**src/rtl/uart_tx_io_pkg.sv**
```systemverilog
// Shared constants for the memory-mapped UART transmitter: register selects,
// STATUS bit positions and TX FSM encodings.
package uart_tx_io_pkg;

    // Register selects, i.e. addr[3:2] of the TXDATA/STATUS/DIVISOR offsets 0x0/0x4/0x8.
    localparam logic [1:0] REG_TXDATA  = 2'd0;
    localparam logic [1:0] REG_STATUS  = 2'd1;
    localparam logic [1:0] REG_DIVISOR = 2'd2;

    localparam int ST_BUSY    = 0;
    localparam int ST_FULL    = 1;
    localparam int ST_EMPTY   = 2;
    localparam int ST_OVF     = 3;
    localparam int ST_CNT_LSB = 4;

    typedef enum logic [1:0] {
        S_IDLE  = 2'd0,
        S_START = 2'd1,
        S_DATA  = 2'd2,
        S_STOP  = 2'd3
    } tx_state_e;

    // A programmed divisor of 0 would stall the baud counter; run it as 1.
    function automatic logic [15:0] eff_div(input logic [15:0] d);
        return (d == 16'd0) ? 16'd1 : d;
    endfunction

endpackage

```
**src/rtl/uart_tx_io_fifo.sv**
```systemverilog
// Small synchronous FIFO; pointers carry one extra MSB so full and empty
// are told apart without a separate counter.
module io_sync_fifo #(
    parameter int WIDTH = 8,
    parameter int DEPTH = 8,
    localparam int AW   = $clog2(DEPTH)
) (
    input  logic             clk,
    input  logic             rst_n,
    input  logic             push,
    input  logic             pop,
    input  logic [WIDTH-1:0] wdata,
    output logic [WIDTH-1:0] rdata,
    output logic             full,
    output logic             empty,
    output logic [AW:0]      count
);

    logic [WIDTH-1:0] mem_q [DEPTH];
    logic [AW:0]      wr_ptr_q, wr_ptr_d;
    logic [AW:0]      rd_ptr_q, rd_ptr_d;
    logic             push_ok, pop_ok;

    always_comb begin
        empty = (wr_ptr_q == rd_ptr_q);
        full  = (wr_ptr_q[AW] != rd_ptr_q[AW]) && (wr_ptr_q[AW-1:0] == rd_ptr_q[AW-1:0]);
        count = wr_ptr_q - rd_ptr_q;
        rdata = mem_q[rd_ptr_q[AW-1:0]];
        pop_ok  = pop && !empty;
        // A full FIFO still takes a byte when a slot frees on the same edge.
        push_ok = push && (!full || pop_ok);
        wr_ptr_d = push_ok ? wr_ptr_q + 1'b1 : wr_ptr_q;
        rd_ptr_d = pop_ok  ? rd_ptr_q + 1'b1 : rd_ptr_q;
    end

    always_ff @(posedge clk or negedge rst_n) begin
        if (!rst_n) begin
            wr_ptr_q <= '0;
            rd_ptr_q <= '0;
        end else begin
            wr_ptr_q <= wr_ptr_d;
            rd_ptr_q <= rd_ptr_d;
        end
    end

    always_ff @(posedge clk) begin
        if (push_ok) mem_q[wr_ptr_q[AW-1:0]] <= wdata;
    end

endmodule

```
**src/rtl/uart_tx_io.sv**
```systemverilog
// IO-bus responder with TXDATA/STATUS/DIVISOR registers, a TX FIFO and an
// 8N1 serialiser (LSB first) driving txd.
module uart_tx_io
    import uart_tx_io_pkg::*;
#(
    parameter logic [31:0] BASE_ADDR   = 32'h0000_0100,
    parameter int          FIFO_DEPTH  = 8,
    parameter logic [15:0] DEFAULT_DIV = 16'd868
) (
    input  logic        clk,
    input  logic        rst,
    input  logic        ce,
    input  logic        we,
    input  logic [31:0] addr,
    input  logic [31:0] wtData,
    output logic [31:0] rdData,
    output logic        txd,
    output logic        irq
);

    localparam int AW = $clog2(FIFO_DEPTH);

    tx_state_e   state_q, state_d;
    logic [7:0]  shift_q, shift_d;
    logic [2:0]  bit_idx_q, bit_idx_d;
    logic [15:0] baud_q, baud_d;
    logic [15:0] div_q, div_d;
    logic [15:0] divisor_q, divisor_d;
    logic        ovf_q, ovf_d;

    logic        hit, wr_hit, push, pop, bit_end;
    logic [1:0]  sel;
    logic [7:0]  fifo_rdata;
    logic        fifo_full, fifo_empty;
    logic [AW:0] fifo_count;
    logic [31:0] status;
    logic        unused_bits;

    assign unused_bits = ^{addr[1:0], wtData[31:16]};

    io_sync_fifo #(
        .WIDTH (8),
        .DEPTH (FIFO_DEPTH)
    ) u_fifo (
        .clk   (clk),
        .rst_n (rst),
        .push  (push),
        .pop   (pop),
        .wdata (wtData[7:0]),
        .rdata (fifo_rdata),
        .full  (fifo_full),
        .empty (fifo_empty),
        .count (fifo_count)
    );

    // Bus decode and register file.
    always_comb begin
        hit    = ce && (addr[31:4] == BASE_ADDR[31:4]);
        sel    = addr[3:2];
        wr_hit = hit && we;
        push   = wr_hit && (sel == REG_TXDATA);
        // A set on the same edge as a W1C clear wins.
        ovf_d  = (push && fifo_full && !pop) || (ovf_q && !(wr_hit && (sel == REG_STATUS) && wtData[ST_OVF]));
        divisor_d = (wr_hit && (sel == REG_DIVISOR)) ? wtData[15:0] : divisor_q;

        status = {23'd0, 5'(fifo_count), ovf_q, fifo_empty, fifo_full, state_q != S_IDLE};
        rdData = 32'd0;
        if (hit && !we) begin
            case (sel)
                REG_STATUS:  rdData = status;
                REG_DIVISOR: rdData = {16'd0, divisor_q};
                default:     rdData = 32'd0;
            endcase
        end
        irq = fifo_empty && (state_q == S_IDLE);
    end

    // TX FSM and baud counter; div_q is latched only at frame start.
    always_comb begin
        state_d   = state_q;
        shift_d   = shift_q;
        bit_idx_d = bit_idx_q;
        div_d     = div_q;
        pop       = 1'b0;
        bit_end   = (baud_q == div_q - 16'd1);
        baud_d    = (state_q == S_IDLE) ? 16'd0 : (bit_end ? 16'd0 : baud_q + 16'd1);
        txd       = 1'b1;

        case (state_q)
            S_IDLE: begin
                if (!fifo_empty) begin
                    pop     = 1'b1;
                    shift_d = fifo_rdata;
                    div_d   = eff_div(divisor_q);
                    state_d = S_START;
                end
            end
            S_START: begin
                txd = 1'b0;
                if (bit_end) begin
                    state_d   = S_DATA;
                    bit_idx_d = 3'd0;
                end
            end
            S_DATA: begin
                txd = shift_q[0];
                if (bit_end) begin
                    shift_d   = {1'b0, shift_q[7:1]};
                    bit_idx_d = bit_idx_q + 3'd1;
                    if (bit_idx_q == 3'd7) state_d = S_STOP;
                end
            end
            S_STOP: begin
                if (bit_end) begin
                    // Chain straight into the next start bit, no idle gap.
                    if (!fifo_empty) begin
                        pop     = 1'b1;
                        shift_d = fifo_rdata;
                        div_d   = eff_div(divisor_q);
                        state_d = S_START;
                    end else begin
                        state_d = S_IDLE;
                    end
                end
            end
            default: state_d = S_IDLE;
        endcase
    end

    always_ff @(posedge clk or negedge rst) begin
        if (!rst) begin
            state_q   <= S_IDLE;
            shift_q   <= 8'd0;
            bit_idx_q <= 3'd0;
            baud_q    <= 16'd0;
            div_q     <= eff_div(DEFAULT_DIV);
            divisor_q <= DEFAULT_DIV;
            ovf_q     <= 1'b0;
        end else begin
            state_q   <= state_d;
            shift_q   <= shift_d;
            bit_idx_q <= bit_idx_d;
            baud_q    <= baud_d;
            div_q     <= div_d;
            divisor_q <= divisor_d;
            ovf_q     <= ovf_d;
        end
    end

endmodule

```
**config.mk**
```make
export PLATFORM = ihp-sg13g2
export DESIGN_NAME = uart_tx_io
export DESIGN_NICKNAME = d
export VERILOG_FILES = /design/src/rtl/uart_tx_io_pkg.sv /design/src/rtl/uart_tx_io_fifo.sv /design/src/rtl/uart_tx_io.sv
export SDC_FILE = /design/constraint.sdc
export NUM_CORES = 1
export LEC_CHECK = 0
export BUFFER_PORTS_ARGS = -buffer_cell sg13g2_buf_2
export CORE_MARGIN = 22
export CORE_UTILIZATION = 35
export DETAILED_ROUTE_END_ITERATION = 10
export PLACE_DENSITY_LB_ADDON = 0.12
export SETUP_SLACK_MARGIN = 0.4
export SLEW_MARGIN = 20
export SYNTH_ARGS = -nofsm -noshare
export SYNTH_HDL_FRONTEND = slang
export SYNTH_HIERARCHICAL = 1
export SYNTH_SLANG_ARGS = --single-unit
export TNS_END_PERCENT = 5
```
**constraint.sdc**
```tcl
create_clock -name clk -period 3.8 [get_ports clk]
set_input_delay 0 -clock clk [delete_from_list [all_inputs] [get_ports clk]]
set_output_delay 0 -clock clk [all_outputs]
set_load 0.02 [all_outputs]
```
* Word level (Yosys, flattened, before mapping) *
Memory sizes are Yosys's and may differ from the RTL's.
Index checks and enable logic that the tools add are counted.

word-level totals
  flip-flop bits (word level) = 70
  latch bits = 0
  memory bits (writable) = 64
  bits in read-only memories = 0
  input bits = 68
  output and inout bits = 34
  logic and storage cells = 92
  memories = 1

memories
  memory        depth  width  rd ports  clocked after memory_dff  write ports  line                   RTL
  u_fifo.mem_q  8      8      1         0                         1            uart_tx_io_fifo.sv:19  logic [WIDTH-1:0] mem_q [DEPTH];

cells by class
  add/sub/neg operators = 6
  multiply operators = 0
  div/mod/pow operators = 0
  order comparisons = 0
  eq/ne operators = 16
  shift operators = 0
  mux-type cells = 28
  bitwise logic cells = 0
  reductions and logical operators = 32

operator list
  kind                                                                     number
  16-bit two-way mux                                                       5
  16-bit one-hot mux with 2 select lines                                   2
  32-bit two-way mux                                                       1
  28-bit by 5-bit equality test with 1-bit output (second input constant)  1
  8-bit two-way mux                                                        3
  8-bit one-hot mux with 3 select lines                                    1
  16-bit by 1-bit adder with 16-bit output (second input constant)         1
  16-bit equality test                                                     1
  16-bit zero test                                                         1
  16-bit by 1-bit subtractor with 16-bit output (second input constant)    1
  1-bit logical AND                                                        14
  2-bit two-way mux                                                        5
  2-bit inequality test (second input constant)                            5
  4-bit by 1-bit adder with 4-bit output (second input constant)           2
  2-bit one-hot mux with 4 select lines                                    1
  2-bit equality test (second input constant)                              3
  3-bit two-way mux                                                        2
  3-bit one-hot mux with 2 select lines                                    1
  3-bit AND reduction                                                      2
  2-bit nonzero test                                                       3
  1-bit zero test                                                          5
  1-bit two-way mux                                                        5
  5-bit AND reduction                                                      1
  2-bit by 1-bit equality test with 1-bit output (second input constant)   2
  other kinds (11)                                                         14

* Logic depth before layout (Yosys ltp) *
Gate-level depths: netlist of the first run.

  depth after elaboration = 9
  depth in mapped cells = 15
  gate-level depth less buffers = 12

* Hierarchy *
The synthesis of the first run kept the hierarchy.

by module, submodules not included
  module        times used  cells an instance  area an instance (µm²)  seq. area each (µm²)
  uart_tx_io    1           431                6883.3                  3037.3
  io_sync_fifo  1           249                6439.2                  3527.2

* Worst setup path before layout of the first run *
No wires, ideal clock.

  kind = register to register
  start point = reg div_q[5]
  end point = mem u_fifo.mem_q[2][0]
  setup time = 0.122 ns
  arrival = 1.986 ns
  required time = 3.678 ns
  setup slack = 1.692 ns
  stages on the path, launching flop included = 15
  buffers on the path = 2
  clock period less this slack = 2.108 ns
  path through = dfrbpq_1 > nor2b_1 > nand3_1 > buf_2 > nor3_1 > mux2_1 > nor4_2 > and2_1 > a21oi_2 > inv_4 > or2_1 > or4_1 > and3_1 > buf_2 > mux2_1

between the ends
  word-level cells in the longest chain between the ends = 9

ends and longest elaborated chain
  item                                           line                   RTL
  start: declaration                             uart_tx_io.sv:27       logic [15:0] div_q, div_d;
  start signal: assignment                       uart_tx_io.sv:136      div_q <= eff_div(DEFAULT_DIV);
  start signal: assignment                       uart_tx_io.sv:144      div_q <= div_d;
  16-bit by 1-bit subtractor with 16-bit output  uart_tx_io.sv:85       bit_end = (baud_q == div_q - 16'd1);
  16-bit equality test                           uart_tx_io.sv:85
  1-bit two-way mux                              uart_tx_io.sv:114      if (bit_end) begin
  1-bit one-hot mux with 2 select lines          uart_tx_io.sv:89       case (state_q)
  net pop                                        uart_tx_io.sv:31       logic hit, wr_hit, push, pop, bit_end;
  1-bit logical AND                              uart_tx_io_fifo.sv:29  pop_ok = pop && !empty;
  1-bit logical OR                               uart_tx_io_fifo.sv:31  push_ok = push && (!full || pop_ok);
  1-bit logical AND                              uart_tx_io_fifo.sv:31
  1-bit two-way mux                              uart_tx_io_fifo.sv:47  if (push_ok) mem_q[wr_ptr_q[AW-1:0]] <= wdata;
  1-bit two-way mux (not written as such)        uart_tx_io_fifo.sv:47
  end: declaration                               uart_tx_io_fifo.sv:19

The timed path passes the listed nets, and every way through them passes these cells.

* Worst setup path in the final report of the first run *
  start point = reg u_fifo.rd_ptr_q[2]
  end point = mem u_fifo.mem_q[3][5]

between the ends
  word-level cells in the longest chain between the ends = 9
  elaborated cells between the ends (all ways) = 13
  classes of those cells = eq/ne (2); mux (5); reduce/logical (6)

ends and longest elaborated chain
  item                                         line                                 RTL
  start: declaration                           uart_tx_io_fifo.sv:21                logic [AW:0] rd_ptr_q, rd_ptr_d;
  start signal: assignment                     uart_tx_io_fifo.sv:42                rd_ptr_q <= rd_ptr_d;
  4-bit equality test (*)                      uart_tx_io_fifo.sv:25                empty = (wr_ptr_q == rd_ptr_q);
  net fifo_empty                               uart_tx_io.sv:34                     logic fifo_full, fifo_empty;
  1-bit two-way mux (*)                        uart_tx_io.sv:91, uart_tx_io.sv:116
  1-bit two-way mux                            uart_tx_io.sv:114
  1-bit one-hot mux with 2 select lines (*)    uart_tx_io.sv:89
  net pop                                      uart_tx_io.sv:31
  1-bit logical AND (*)                        uart_tx_io_fifo.sv:29
  1-bit logical OR (*)                         uart_tx_io_fifo.sv:31
  1-bit logical AND (*)                        uart_tx_io_fifo.sv:31
  1-bit two-way mux (*)                        uart_tx_io_fifo.sv:47
  1-bit two-way mux (not written as such) (*)  uart_tx_io_fifo.sv:47

Mark *: on every way through the listed nets, which the timed path passes. The rest lies on a longest branch.

==> results.sh, run 1 <==
export IMPL_cts_reportedPaths_clkPinSlew_ns=0.03
export IMPL_rows=51
export IMPL_clock_share_of_power_pct=47.3
export IMPL_post_dp_hpwl_um=19760
export IMPL_area_delta_synth_final_pct=20.54
export IMPL_synth_seq_area_share_pct=49.27
export IMPL_maxUsedRoutingLayer="Metal4"
export IMPL_numCtsBuffers=49
export IMPL_final_antenna_net_count=0
export IMPL_number_of_max_fanout_violations_in_the_final_report=1
export IMPL_synth_largest_type_area_fraction_pct=49.27
export IMPL_first_iter_violations=190
export IMPL_power_share_sequential_pct=50.8
export IMPL_drc_errors=0
export IMPL_tritoncts_num_sinks=134
export IMPL_critPathRequiredTime_ns=4.04
export IMPL_routed_wl_metal4_um=207
export IMPL_route_vias_total=5296
export IMPL_tightestPinTransition_ns=0.8740
export IMPL_avgViaCountPerCell=5.957
export IMPL_hold_start="addr[3]"
export IMPL_power_static_leakage_nw=1447
export IMPL_cp_startpoint="u_fifo/rd_ptr_q[2]$_DFFE_PN0P_"
export IMPL_critical_path_endpoint_type="flop"
export IMPL_postSynthAreaPerCell_um2=19.59
export IMPL_global_route_wire_length_before_repair_um=40200
export IMPL_hold_violations=0
export IMPL_fillCellCount=2210
export IMPL_aggregate_global_routing_overflow=0
export IMPL_gpl_congestion=0.5039
export IMPL_p_sw_share_pct=15.11
export IMPL_largest_net_degree_at_the_start_of_global_routing=17
export IMPL_fin_crit_sh_pct=78.74
export IMPL_drive_gt1_share_pct=14.62
export IMPL_count_of_non_filler_cells_in_the_finished_layout=889
export IMPL_clock_skew_final_ns=0.01771
export IMPL_synth_area_um2=13320
export IMPL_wl_metal2_um=15400
export IMPL_clock_root_buffer="buf_8"
export IMPL_finalMaxSlewViolations=0
export IMPL_rsz0062_at_grt="false"
export IMPL_place_inst=811
export IMPL_slew_headroom_pct=65.14
export IMPL_vdd_ir_drop_worst_mv=3.939
export IMPL_part_of_the_power_in_combinational_logic_pct=1.9
export IMPL_crit_fanout=8
export IMPL_critical_path_reg2reg_startpoint="u_fifo/rd_ptr_q[2]$_DFFE_PN0P_"
export IMPL_antenna_diode_count=0
export IMPL_status="finished, violations left"
export IMPL_criticalPathCategory="flop to flop"
export IMPL_failed_checks="max-fanout violations"
export IMPL_tapcell_inserted=0
export IMPL_antenna_violations_before_repair=0
export IMPL_period_minus_slack_ns=2.992
export IMPL_p_int_w=0.003190
export IMPL_maxCapViolCount=0
export IMPL_routed_len_inst_um=29.41
export IMPL_netlist_instances=680
export IMPL_floorplan_initialDensity_pct=35.46
export IMPL_final_net_count=953
export IMPL_number_of_global_route_vias_before_repair=5641
export IMPL_synth_area_top_cells="dfrbpq_1, mux2_1, mux4_1"
export IMPL_dominantRegCellSynth="dfrbpq_1"
export IMPL_reg2regPathDepth=13
export IMPL_whs_path_depth=5
export IMPL_tritoncts="done"
export IMPL_netlist_top_cell_by_area="dfrbpq_1"
export IMPL_cell_variety_after_synth=41
export IMPL_worstSkewPairLatency_ns=0.38
export IMPL_grt_util_all_layers_pct=6.106
export IMPL_die_h_um=239.1
export IMPL_level_count_of_the_clock_h_tree=5
export IMPL_design_die_area_um2=57170
export IMPL_critPathArrivalTime_ns=3.23
export IMPL_place_port_buffers=67
export IMPL_cts_max_path_buffers=3
export IMPL_power_density_normalized_to_cell_area_nw_per_um2=234.1
export IMPL_holdCritPathClass="input port to flop"
export IMPL_cp_start_kind="flop"
export IMPL_synth_warning_count=4
export IMPL_count_of_state_elements_after_synthesis=134
export IMPL_io_pins=102
export IMPL_metal3RoutedLength_um=10540
export IMPL_max_freq_mhz=334.2
export IMPL_routed_wirelength_um=26140
export IMPL_netSwitchingPower_w=0.0005682
export IMPL_firstDrtPassIters=4
export IMPL_totalNegativeSetupSlack_ns=0
export IMPL_floorplan_core_area_um2=37570
export IMPL_final_setup_viol_count=0
export IMPL_die_x_um=239.1
metrics by stage:
step                setup WS (ns)  hold WS [ns]  utilization (%)  power [W]  instance area [um^2]
finish                     0.8078       0.03182            42.75   0.003759                 16060
detailed placement         0.7477        0.1483            37.66   0.001982                 14150
global placement           0.7698        0.1501            37.66   0.001981                 14150
CTS                        0.7335       0.02477            42.75   0.003783                 16060
global route               0.5138       0.01179            42.75   0.003867                 16060
floorplan                   1.692       0.08137                -   0.001946                 13890
Yosys cell counts (16+ instances only):
cell type,n
nand4_1,19
o21ai_1,30
xor2_1,24
nand2_1,28
inv_1,25
a21oi_1,18
xnor2_1,18
mux2_1,102
mux4_1,16
buf_1,36
nor2_1,50
dfrbpq_1,134
nor2b_1,16
nand3_1,19
state kept, by name (all words and copies together) (netlist names):
name and count:
baud_q 16, div_q 16, u_fifo/mem_q 64, divisor_q 16, bit_idx_q 3, u_fifo/wr_ptr_q 4
shift_q 8, ovf_q 1, state_q 2, u_fifo/rd_ptr_q 4
cells in the final DEF (no fill, tap or decap), types with 19 or more instances in the layout:
cell / instances
nor2_1: 50
buf_1: 49
xor2_1: 24
mux2_1: 102
nand2_1: 28
tiehi: 64
nand4_1: 19
nand3_1: 19
buf_2: 67
o21ai_1: 30
inv_1: 31
dlygate4sd3_1: 23
dfrbpq_1: 134
buf_8: 33
metal layers:
metal   GRT usage, %  vias up
Metal1             -     2838
Metal2         16.25     2413
Metal3         8.986       45
Metal4             0        0
Metal5             0        -
power by group through the flow:
stage / clock network, W / registers, W / logic (W)
finish: 0.00178 / 0.00191 / 0.0000697
floorplan: 0 / 0.00193 / 0.0000198
detailed placement: 0 / 0.00193 / 0.0000561
CTS: 0.00180 / 0.00191 / 0.0000687
global route: 0.00188 / 0.00191 / 0.0000775
global placement: 0 / 0.00193 / 0.0000548
what timing repair did:
item,in CTS,in global routing
gates resized for setup,0,0
setup buffers,0,0
endpoints found under the setup margin,0,0
hold buffers,23,0
hold endpoints to repair,27,0
critical path: stages, from the launching register on:
cell and delay [ns]:
dfrbpq_1 0.27, xor2_1 0.22, or3_1 0.27, nor2_1 0.31
inv_1 0.13, and4_1 0.12, a21oi_2 0.17, inv_4 0.06
buf_1 0.19, nand2b_1 0.14, nor4_2 0.26, or3_1 0.31
buf_1 0.20, mux2_1 0.19
worst paths after layout:
path,endpoint,slack (ns)
worst max-delay path,u_fifo/mem_q[3][5]$_DFFE_PP_,0.81
worst min-delay path,u_fifo/wr_ptr_q[2]$_DFFE_PN0P_,0.03
worst max register to register,u_fifo/mem_q[3][5]$_DFFE_PP_,0.81
worst min register to register,shift_q[2]$_DFFE_PN0P_,0.30
max in group asynchronous,baud_q[6]$_DFF_PN0_,2.56
min in group asynchronous,u_fifo/wr_ptr_q[2]$_DFFE_PN0P_,0.16
layout make-up:
| cell class | instances | area (um^2) | area share, % |
|---|---|---|---|
| Clock buffer | 49 | 1504 | 9.366 |
| Clock inverter | 6 | 32.66 | 0.2034 |
| Inverter | 26 | 147.0 | 0.9151 |
| Multi-Input combinational cell | 455 | 5891 | 36.68 |
| Sequential cell | 134 | 6565 | 40.88 |
| Tie cell | 80 | 580.6 | 3.615 |
| Timing Repair Buffer | 139 | 1339 | 8.338 |
kinds of logic after synthesis:
logic type,synth area share (%)
AO/OA/AOI/OAI,5.866
AND/OR/NAND/NOR,15.31
buffers and inverters,6.401
other,0.1090
flip-flops,49.27
multiplexers,18.47
XOR/XNOR,4.576
(Power assumes the default switching activity.)
==> inputs of run 2 (changes only) <==
clock period = 2.69 ns   (was 3.8 ns; I/O delays follow)
==> run 2 against run 1 <==
Against the previous run:
- setup slack worse by 0.47 ns
- the flow still finishes with violations (max-fanout violations)
- die area unchanged
- count of clock-buffer cells in the layout unchanged
- largest cell class unchanged
- clock skew down 0.0069 ns
- critical endpoint is now u_fifo/mem_q[7][1]$_DFFE_PP_
- first-iteration DRC count up 46%
==> results.sh, run 2 (same netlist as run 1, synthesis figures left out) <==
export IMPL_routed_wl_metal4_um=458
export IMPL_fin_crit_sh_pct=87.32
export IMPL_finalMaxSlewViolations=0
export IMPL_die_x_um=239.1
export IMPL_avgViaCountPerCell=6.044
export IMPL_commonest_cells_after_routing_fill_and_taps_aside="dfrbpq_1, mux2_1, buf_2"
export IMPL_critPathRequiredTime_ns=2.94
export IMPL_routed_wirelength_um=26990
export IMPL_die_h_um=239.1
export IMPL_tritoncts="done"
export IMPL_largest_net_degree_at_the_start_of_global_routing=17
export IMPL_crit_fanout=8
export IMPL_failed_checks="max-fanout violations"
export IMPL_routed_len_inst_um=29.66
export IMPL_criticalPathCategory="flop to flop"
export IMPL_numCtsBuffers=49
export IMPL_period_minus_slack_ns=2.349
export IMPL_power_static_leakage_nw=1429
export IMPL_level_count_of_the_clock_h_tree=5
export IMPL_critPathArrivalTime_ns=2.60
export IMPL_fillCellCount=2234
export IMPL_worstSkewPairLatency_ns=0.37
export IMPL_drive_gt1_share_pct=15.93
export IMPL_io_pins=102
export IMPL_final_antenna_net_count=0
export IMPL_postLayoutCellArea_um2=16270
export IMPL_aggregate_global_routing_overflow=0
export IMPL_largest_register_ff_count=64
export IMPL_whs_path_depth=5
export IMPL_final_setup_viol_count=0
export IMPL_first_iter_violations=278
export IMPL_slew_headroom_pct=84.16
export IMPL_grt_util_all_layers_pct=6.317
export IMPL_cpMaxStageDelayCell="nor2_2"
export IMPL_design_die_area_um2=57170
export IMPL_place_port_buffers=67
export IMPL_cts_max_path_buffers=3
export IMPL_worstPathBufferInverterCount=3
export IMPL_vdd_ir_drop_worst_mv=2.689
export IMPL_global_route_wire_length_before_repair_um=41450
export IMPL_number_of_global_route_vias_before_repair=5704
export IMPL_hold_worst_slack_ns=0.02513
export IMPL_firstDrtPassIters=4
export IMPL_cp_peak_stage_delay_ns=0.32
export IMPL_critical_path_top_delay_family="simple AND/OR/NAND/NOR gates"
export IMPL_drc_errors=0
export IMPL_tapcell_inserted=0
export IMPL_clock_root_buffer="buf_8"
export IMPL_status="finished, violations left"
export IMPL_placement_cell_area_um2=14280
export IMPL_final_net_count=974
export IMPL_cp_start_kind="flop"
export IMPL_antenna_violations_before_repair=0
export IMPL_metal3RoutedLength_um=10700
export IMPL_rows=51
export IMPL_clock_skew_final_ns=0.01081
export IMPL_cts_reportedPaths_clkPinSlew_ns=0.03
export IMPL_floorplan_initialDensity_pct=35.46
export IMPL_floorplan_core_area_um2=37570
export IMPL_hold_violations=0
export IMPL_gpl_congestion=0.5036
export IMPL_maxCapViolCount=0
export IMPL_area_delta_synth_final_pct=22.09
export IMPL_critical_path_depth=14
export IMPL_max_freq_mhz=425.7
export IMPL_tritoncts_num_sinks=134
export IMPL_final_common_cell="dfrbpq_1"
export IMPL_critical_path_endpoint_type="flop"
export IMPL_path_cells="nor2b_2 -> nand3_1 -> nor3_1 -> mux2_1 -> nor4_2 -> and2_1 -> a21oi_2 -> inv_4 -> buf_4 -> nand2b_1 -> nor4_2 -> buf_1 -> nor2_2 -> mux2_1"
export IMPL_holdCritPathClass="input port to flop"
export IMPL_power_density_normalized_to_cell_area_nw_per_um2=326.6
export IMPL_route_vias_total=5500
export IMPL_number_of_max_fanout_violations_in_the_final_report=1
export IMPL_antenna_diode_count=0
export IMPL_rsz0062_at_grt="true"
export IMPL_totalNegativeSetupSlack_ns=0
export IMPL_tightestPinTransition_ns=0.3973
export IMPL_reg2regPathDepth=14
export IMPL_post_dp_hpwl_um=20440
export IMPL_wl_metal2_um=15830
[run 2: cell count changes in the layout (fill, tap and decap cells not counted), sizes merged]
cell | previous run | this run
dlygate4sd3 | 23 | 19
buf | 165 | 190
[run 2: final cells by class]
cell class / count / area, um^2 / area share (%)
clock inverters: 6 / 32.66 / 0.2008
inverters: 26 / 147.0 / 0.9035
flip-flops and latches: 134 / 6568 / 40.38
repair buffers: 160 / 1524 / 9.370
multi-input cells: 455 / 5910 / 36.33
clock buffers: 49 / 1504 / 9.247
tie cells: 80 / 580.6 / 3.569
[run 2: worst reg2reg max path: stages, from the launching register on]
cell and delay [ns]:
dfrbpq_2 0.20, nor2b_2 0.11, nand3_1 0.15, nor3_1 0.14, mux2_1 0.23, nor4_2 0.17
and2_1 0.13, a21oi_2 0.10, inv_4 0.04, buf_4 0.12, nand2b_1 0.09, nor4_2 0.07
buf_1 0.12, nor2_2 0.32, mux2_1 0.24
[run 2: final timing paths]
| path | startpoint | to | slack, ns |
|---|---|---|---|
| setup reg to reg | div_q[9]$_DFFE_PN1P_ | u_fifo/mem_q[7][1]$_DFFE_PP_ | 0.34 |
| max in group asynchronous | rst | baud_q[14]$_DFF_PN0_ | 1.76 |
| min in group asynchronous | rst | div_q[12]$_DFFE_PN0P_ | 0.24 |
| setup / recovery | div_q[9]$_DFFE_PN1P_ | u_fifo/mem_q[7][1]$_DFFE_PP_ | 0.34 |
| hold reg to reg | shift_q[2]$_DFFE_PN0P_ | shift_q[1]$_DFFE_PN0P_ | 0.29 |
| hold / removal | addr[2] | ovf_q$_DFF_PN0_ | 0.03 |
[run 2: per-stage QoR]
stage	cells	total power (W)	worst slack [ns]	util (%)
global route	910	0.005451	0.1653	43.30
detailed placement	826	0.002800	0.1440	38.00
floorplan	758	0.002749	0.5820	-
global placement	826	0.002798	0.1643	38.00
CTS	909	0.005340	0.1841	43.26
finish	910	0.005313	0.3411	43.30
[run 2: where the power goes]
| group | internal, W | switching (W) | total (W) |
|---|---|---|---|
| clock network | 0.00177 | 0.000748 | 0.00252 |
| logic | 0.0000391 | 0.0000581 | 0.0000973 |
| registers | 0.00270 | 0.0000000000527 | 0.00270 |
| total | 0.00451 | 0.000806 | 0.00531 |
[run 2: what timing repair did]
item	in CTS	in global routing
hold buffers	19	0
pin swaps	9	1
gates resized for setup	9	0
setup buffers	9	1
endpoints found under the setup margin	65	58
hold endpoints to repair	35	0
cloned	0	0
[run 2: per-layer routing]
layer	GRT usage, %	vias to the layer above	part of all wire [%]
Metal2	17.03	2523	59
Metal4	0.08376	0	1.7
Metal1	-	2889	-
Metal3	9.058	88	40
Metal5	0	-	0
==> inputs of run 3 (changes only) <==
BUFFER_PORTS_ARGS = -buffer_cell sg13g2_buf_1   (was -buffer_cell sg13g2_buf_2)
==> run 3 against run 2 <==
Against the previous run:
- the flow still finishes with violations (max-fanout violations)
- worst hold slack gained 0.017 ns
- register-to-register slack improved by 0.07 ns
- core utilization down 0.16 points
- non-clock buffer count is 6 higher
- wire length grew 1.4%
- via count down 0.42%
- sequential share of layout area up 0.16 points
- first-iteration DRC count is 10% higher
- setup slack gained 0.074 ns
- die area unchanged
- largest cell class unchanged
- largest power group unchanged
- highest routed layer unchanged
==> results.sh, run 3 (same netlist as run 1, synthesis figures left out) <==
export IMPL_status="finished, violations left"
export IMPL_failed_checks="max-fanout violations"
export IMPL_reg2regPathDepth=17
export IMPL_cp_startpoint="div_q[5]$_DFFE_PN1P_"
export IMPL_tritoncts_num_sinks=134
export IMPL_die_h_um=239.1
export IMPL_die_x_um=239.1
export IMPL_level_count_of_the_clock_h_tree=5
export IMPL_place_inst=828
export IMPL_maxCapViolCount=0
export IMPL_place_port_buffers=67
export IMPL_period_minus_slack_ns=2.275
export IMPL_power_w=0.005277
export IMPL_area_delta_synth_final_pct=21.63
export IMPL_final_common_cell="buf_1"
export IMPL_largest_register_ff_count=64
export IMPL_r2r_slack_ns=0.42
export IMPL_design_die_area_um2=57170
export IMPL_antenna_violations_before_repair=0
export IMPL_number_of_global_route_vias_before_repair=5758
export IMPL_worstPathBufferInverterCount=6
export IMPL_clock_skew_final_ns=0.006161
export IMPL_critical_path_reg2reg_startpoint="div_q[5]$_DFFE_PN1P_"
export IMPL_routed_len_inst_um=29.87
export IMPL_critPathRequiredTime_ns=2.93
export IMPL_critical_path_endpoint_type="flop"
export IMPL_path_cells="nor2b_2 -> nand3_1 -> buf_2 -> nor2_2 -> mux2_1 -> or3_2 -> and4_1 -> a21oi_2 -> inv_4 -> buf_8 -> nand2b_1 -> nor4_2 -> buf_2 -> buf_1 -> or3_1 -> buf_8 -> mux2_1"
export IMPL_count_of_non_filler_cells_in_the_finished_layout=916
export IMPL_vdd_ir_drop_worst_mv=8.651
export IMPL_crit_fanout=8
export IMPL_finalMaxSlewViolations=0
export IMPL_final_setup_viol_count=0
export IMPL_antenna_diode_count=0
export IMPL_numCtsBuffers=49
export IMPL_routed_wirelength_um=27360
export IMPL_rows=51
export IMPL_critical_path_top_delay_family="simple AND/OR/NAND/NOR gates"
export IMPL_reg2reg_to="u_fifo/mem_q[3][0]$_DFFE_PP_"
export IMPL_io_pins=102
export IMPL_aggregate_global_routing_overflow=0
export IMPL_power_static_leakage_nw=1434
export IMPL_drc_errors=0
export IMPL_hold_worst_slack_ns=0.04179
export IMPL_drive_gt1_share_pct=8.624
export IMPL_number_of_max_fanout_violations_in_the_final_report=1
export IMPL_cts_reportedPaths_clkPinSlew_ns=0.02
export IMPL_clock_root_buffer="buf_8"
export IMPL_power_density_normalized_to_cell_area_nw_per_um2=325.7
export IMPL_critPathArrivalTime_ns=2.52
export IMPL_avgViaCountPerCell=5.979
export IMPL_cp_start_kind="flop"
export IMPL_first_iter_violations=306
export IMPL_global_route_wire_length_before_repair_um=41460
export IMPL_route_vias_total=5477
export IMPL_tightestPinTransition_ns=0.3425
export IMPL_cpMaxStageDelayCell="or3_2"
export IMPL_cts_max_path_buffers=3
export IMPL_largest_net_degree_at_the_start_of_global_routing=17
export IMPL_slew_headroom_pct=86.34
export IMPL_fin_crit_sh_pct=84.56
export IMPL_tritoncts="done"
export IMPL_final_net_count=980
export IMPL_post_dp_hpwl_um=20920
export IMPL_tapcell_inserted=0
export IMPL_gpl_congestion=0.5033
export IMPL_cp_peak_stage_delay_ns=0.20
export IMPL_final_antenna_net_count=0
export IMPL_hold_path_sink="ovf_q$_DFF_PN0_"
export IMPL_totalNegativeSetupSlack_ns=0
export IMPL_finish_utilization_pct=43.13
export IMPL_whs_path_depth=5
export IMPL_firstDrtPassIters=4
export IMPL_criticalPathCategory="flop to flop"
export IMPL_hold_violations=0
export IMPL_grt_util_all_layers_pct=6.364
export IMPL_rsz0062_at_grt="true"
export IMPL_hold_start="addr[2]"
export IMPL_worstSkewPairLatency_ns=0.37
export IMPL_holdCritPathClass="input port to flop"
export IMPL_max_freq_mhz=439.6
export IMPL_commonest_cells_after_routing_fill_and_taps_aside="buf_1, dfrbpq_1, mux2_1"
export IMPL_floorplan_core_area_um2=37570
export IMPL_floorplan_initialDensity_pct=35.46
[run 3: cell count changes in the layout (fill, tap and decap cells not counted)]
cell / before / now
or2_1: 7 / 8
buf_1: 66 / 135
dfrbpq_2: 2 / 3
dlygate4sd3_1: 19 / 21
or3_1: 3 / 4
or3_2: 2 / 1
dfrbpq_1: 132 / 131
buf_2: 70 / 4
buf_4: 2 / 4
buf_8: 36 / 35
or2_2: 1 / 0
[run 3: cell type report]
class,instances,area (um^2)
fillers,2220,21360
flip-flops and latches,134,6570
multi-input cells,455,5906
clock buffers,49,1504
repair buffers,166,1464
tie cells,80,580.6
inverters,26,147.0
clock inverters,6,32.66
[run 3: per-layer routing]
metal	vias to the layer above	routed length (um)	global-route usage, %	part of all wire (%)
Metal5	-	0	0	0
Metal4	0	705	0.1142	2.6
Metal3	112	10820	9.306	40
Metal2	2457	15830	16.90	58
Metal1	2908	-	-	-
[run 3: power breakdown]
| group | switching (W) | internal, W |
|---|---|---|
| Combinational | 0.0000572 | 0.0000320 |
| Sequential | 0.0000000000547 | 0.00270 |
| Clock | 0.000721 | 0.00177 |
| Total | 0.000778 | 0.00450 |
[run 3: worst min-delay path: stages]
cell	delay (ns)
buf_1	0.07
nor3_1	0.06
buf_1	0.13
nand2_1	0.06
o21ai_1	0.05
[run 3: repair_timing]
item | CTS | global route
hold endpoints to repair | 29 | 0
setup endpoints to repair | 64 | 69
setup buffers | 1 | 11
pin swaps | 1 | 10
gates resized for setup | 0 | 12
hold buffers | 21 | 0
[run 3: worst max-delay path by stage]
| stage | cells after the start | slack (ns) | endpoint |
|---|---|---|---|
| floorplan | 14 | 0.58 | u_fifo/mem_q[2][0]$_DFFE_PP_ |
| global placement | 12 | 0.15 | u_fifo/mem_q[4][0]$_DFFE_PP_ |
| detailed placement | 12 | 0.04 | u_fifo/mem_q[4][1]$_DFFE_PP_ |
| CTS | 13 | 0.15 | u_fifo/mem_q[6][5]$_DFFE_PP_ |
| global route | 15 | 0.24 | u_fifo/mem_q[7][1]$_DFFE_PP_ |
| finish | 17 | 0.42 | u_fifo/mem_q[3][0]$_DFFE_PP_ |
[run 3: per-stage QoR]
stage	setup WS, ns	instance area (um^2)
final	0.4154	16200
after CTS	0.1534	16050
after global routing	0.2390	16200
after floorplan	0.5820	13890
after global placement	0.1527	14150
after detailed placement	0.04461	14150
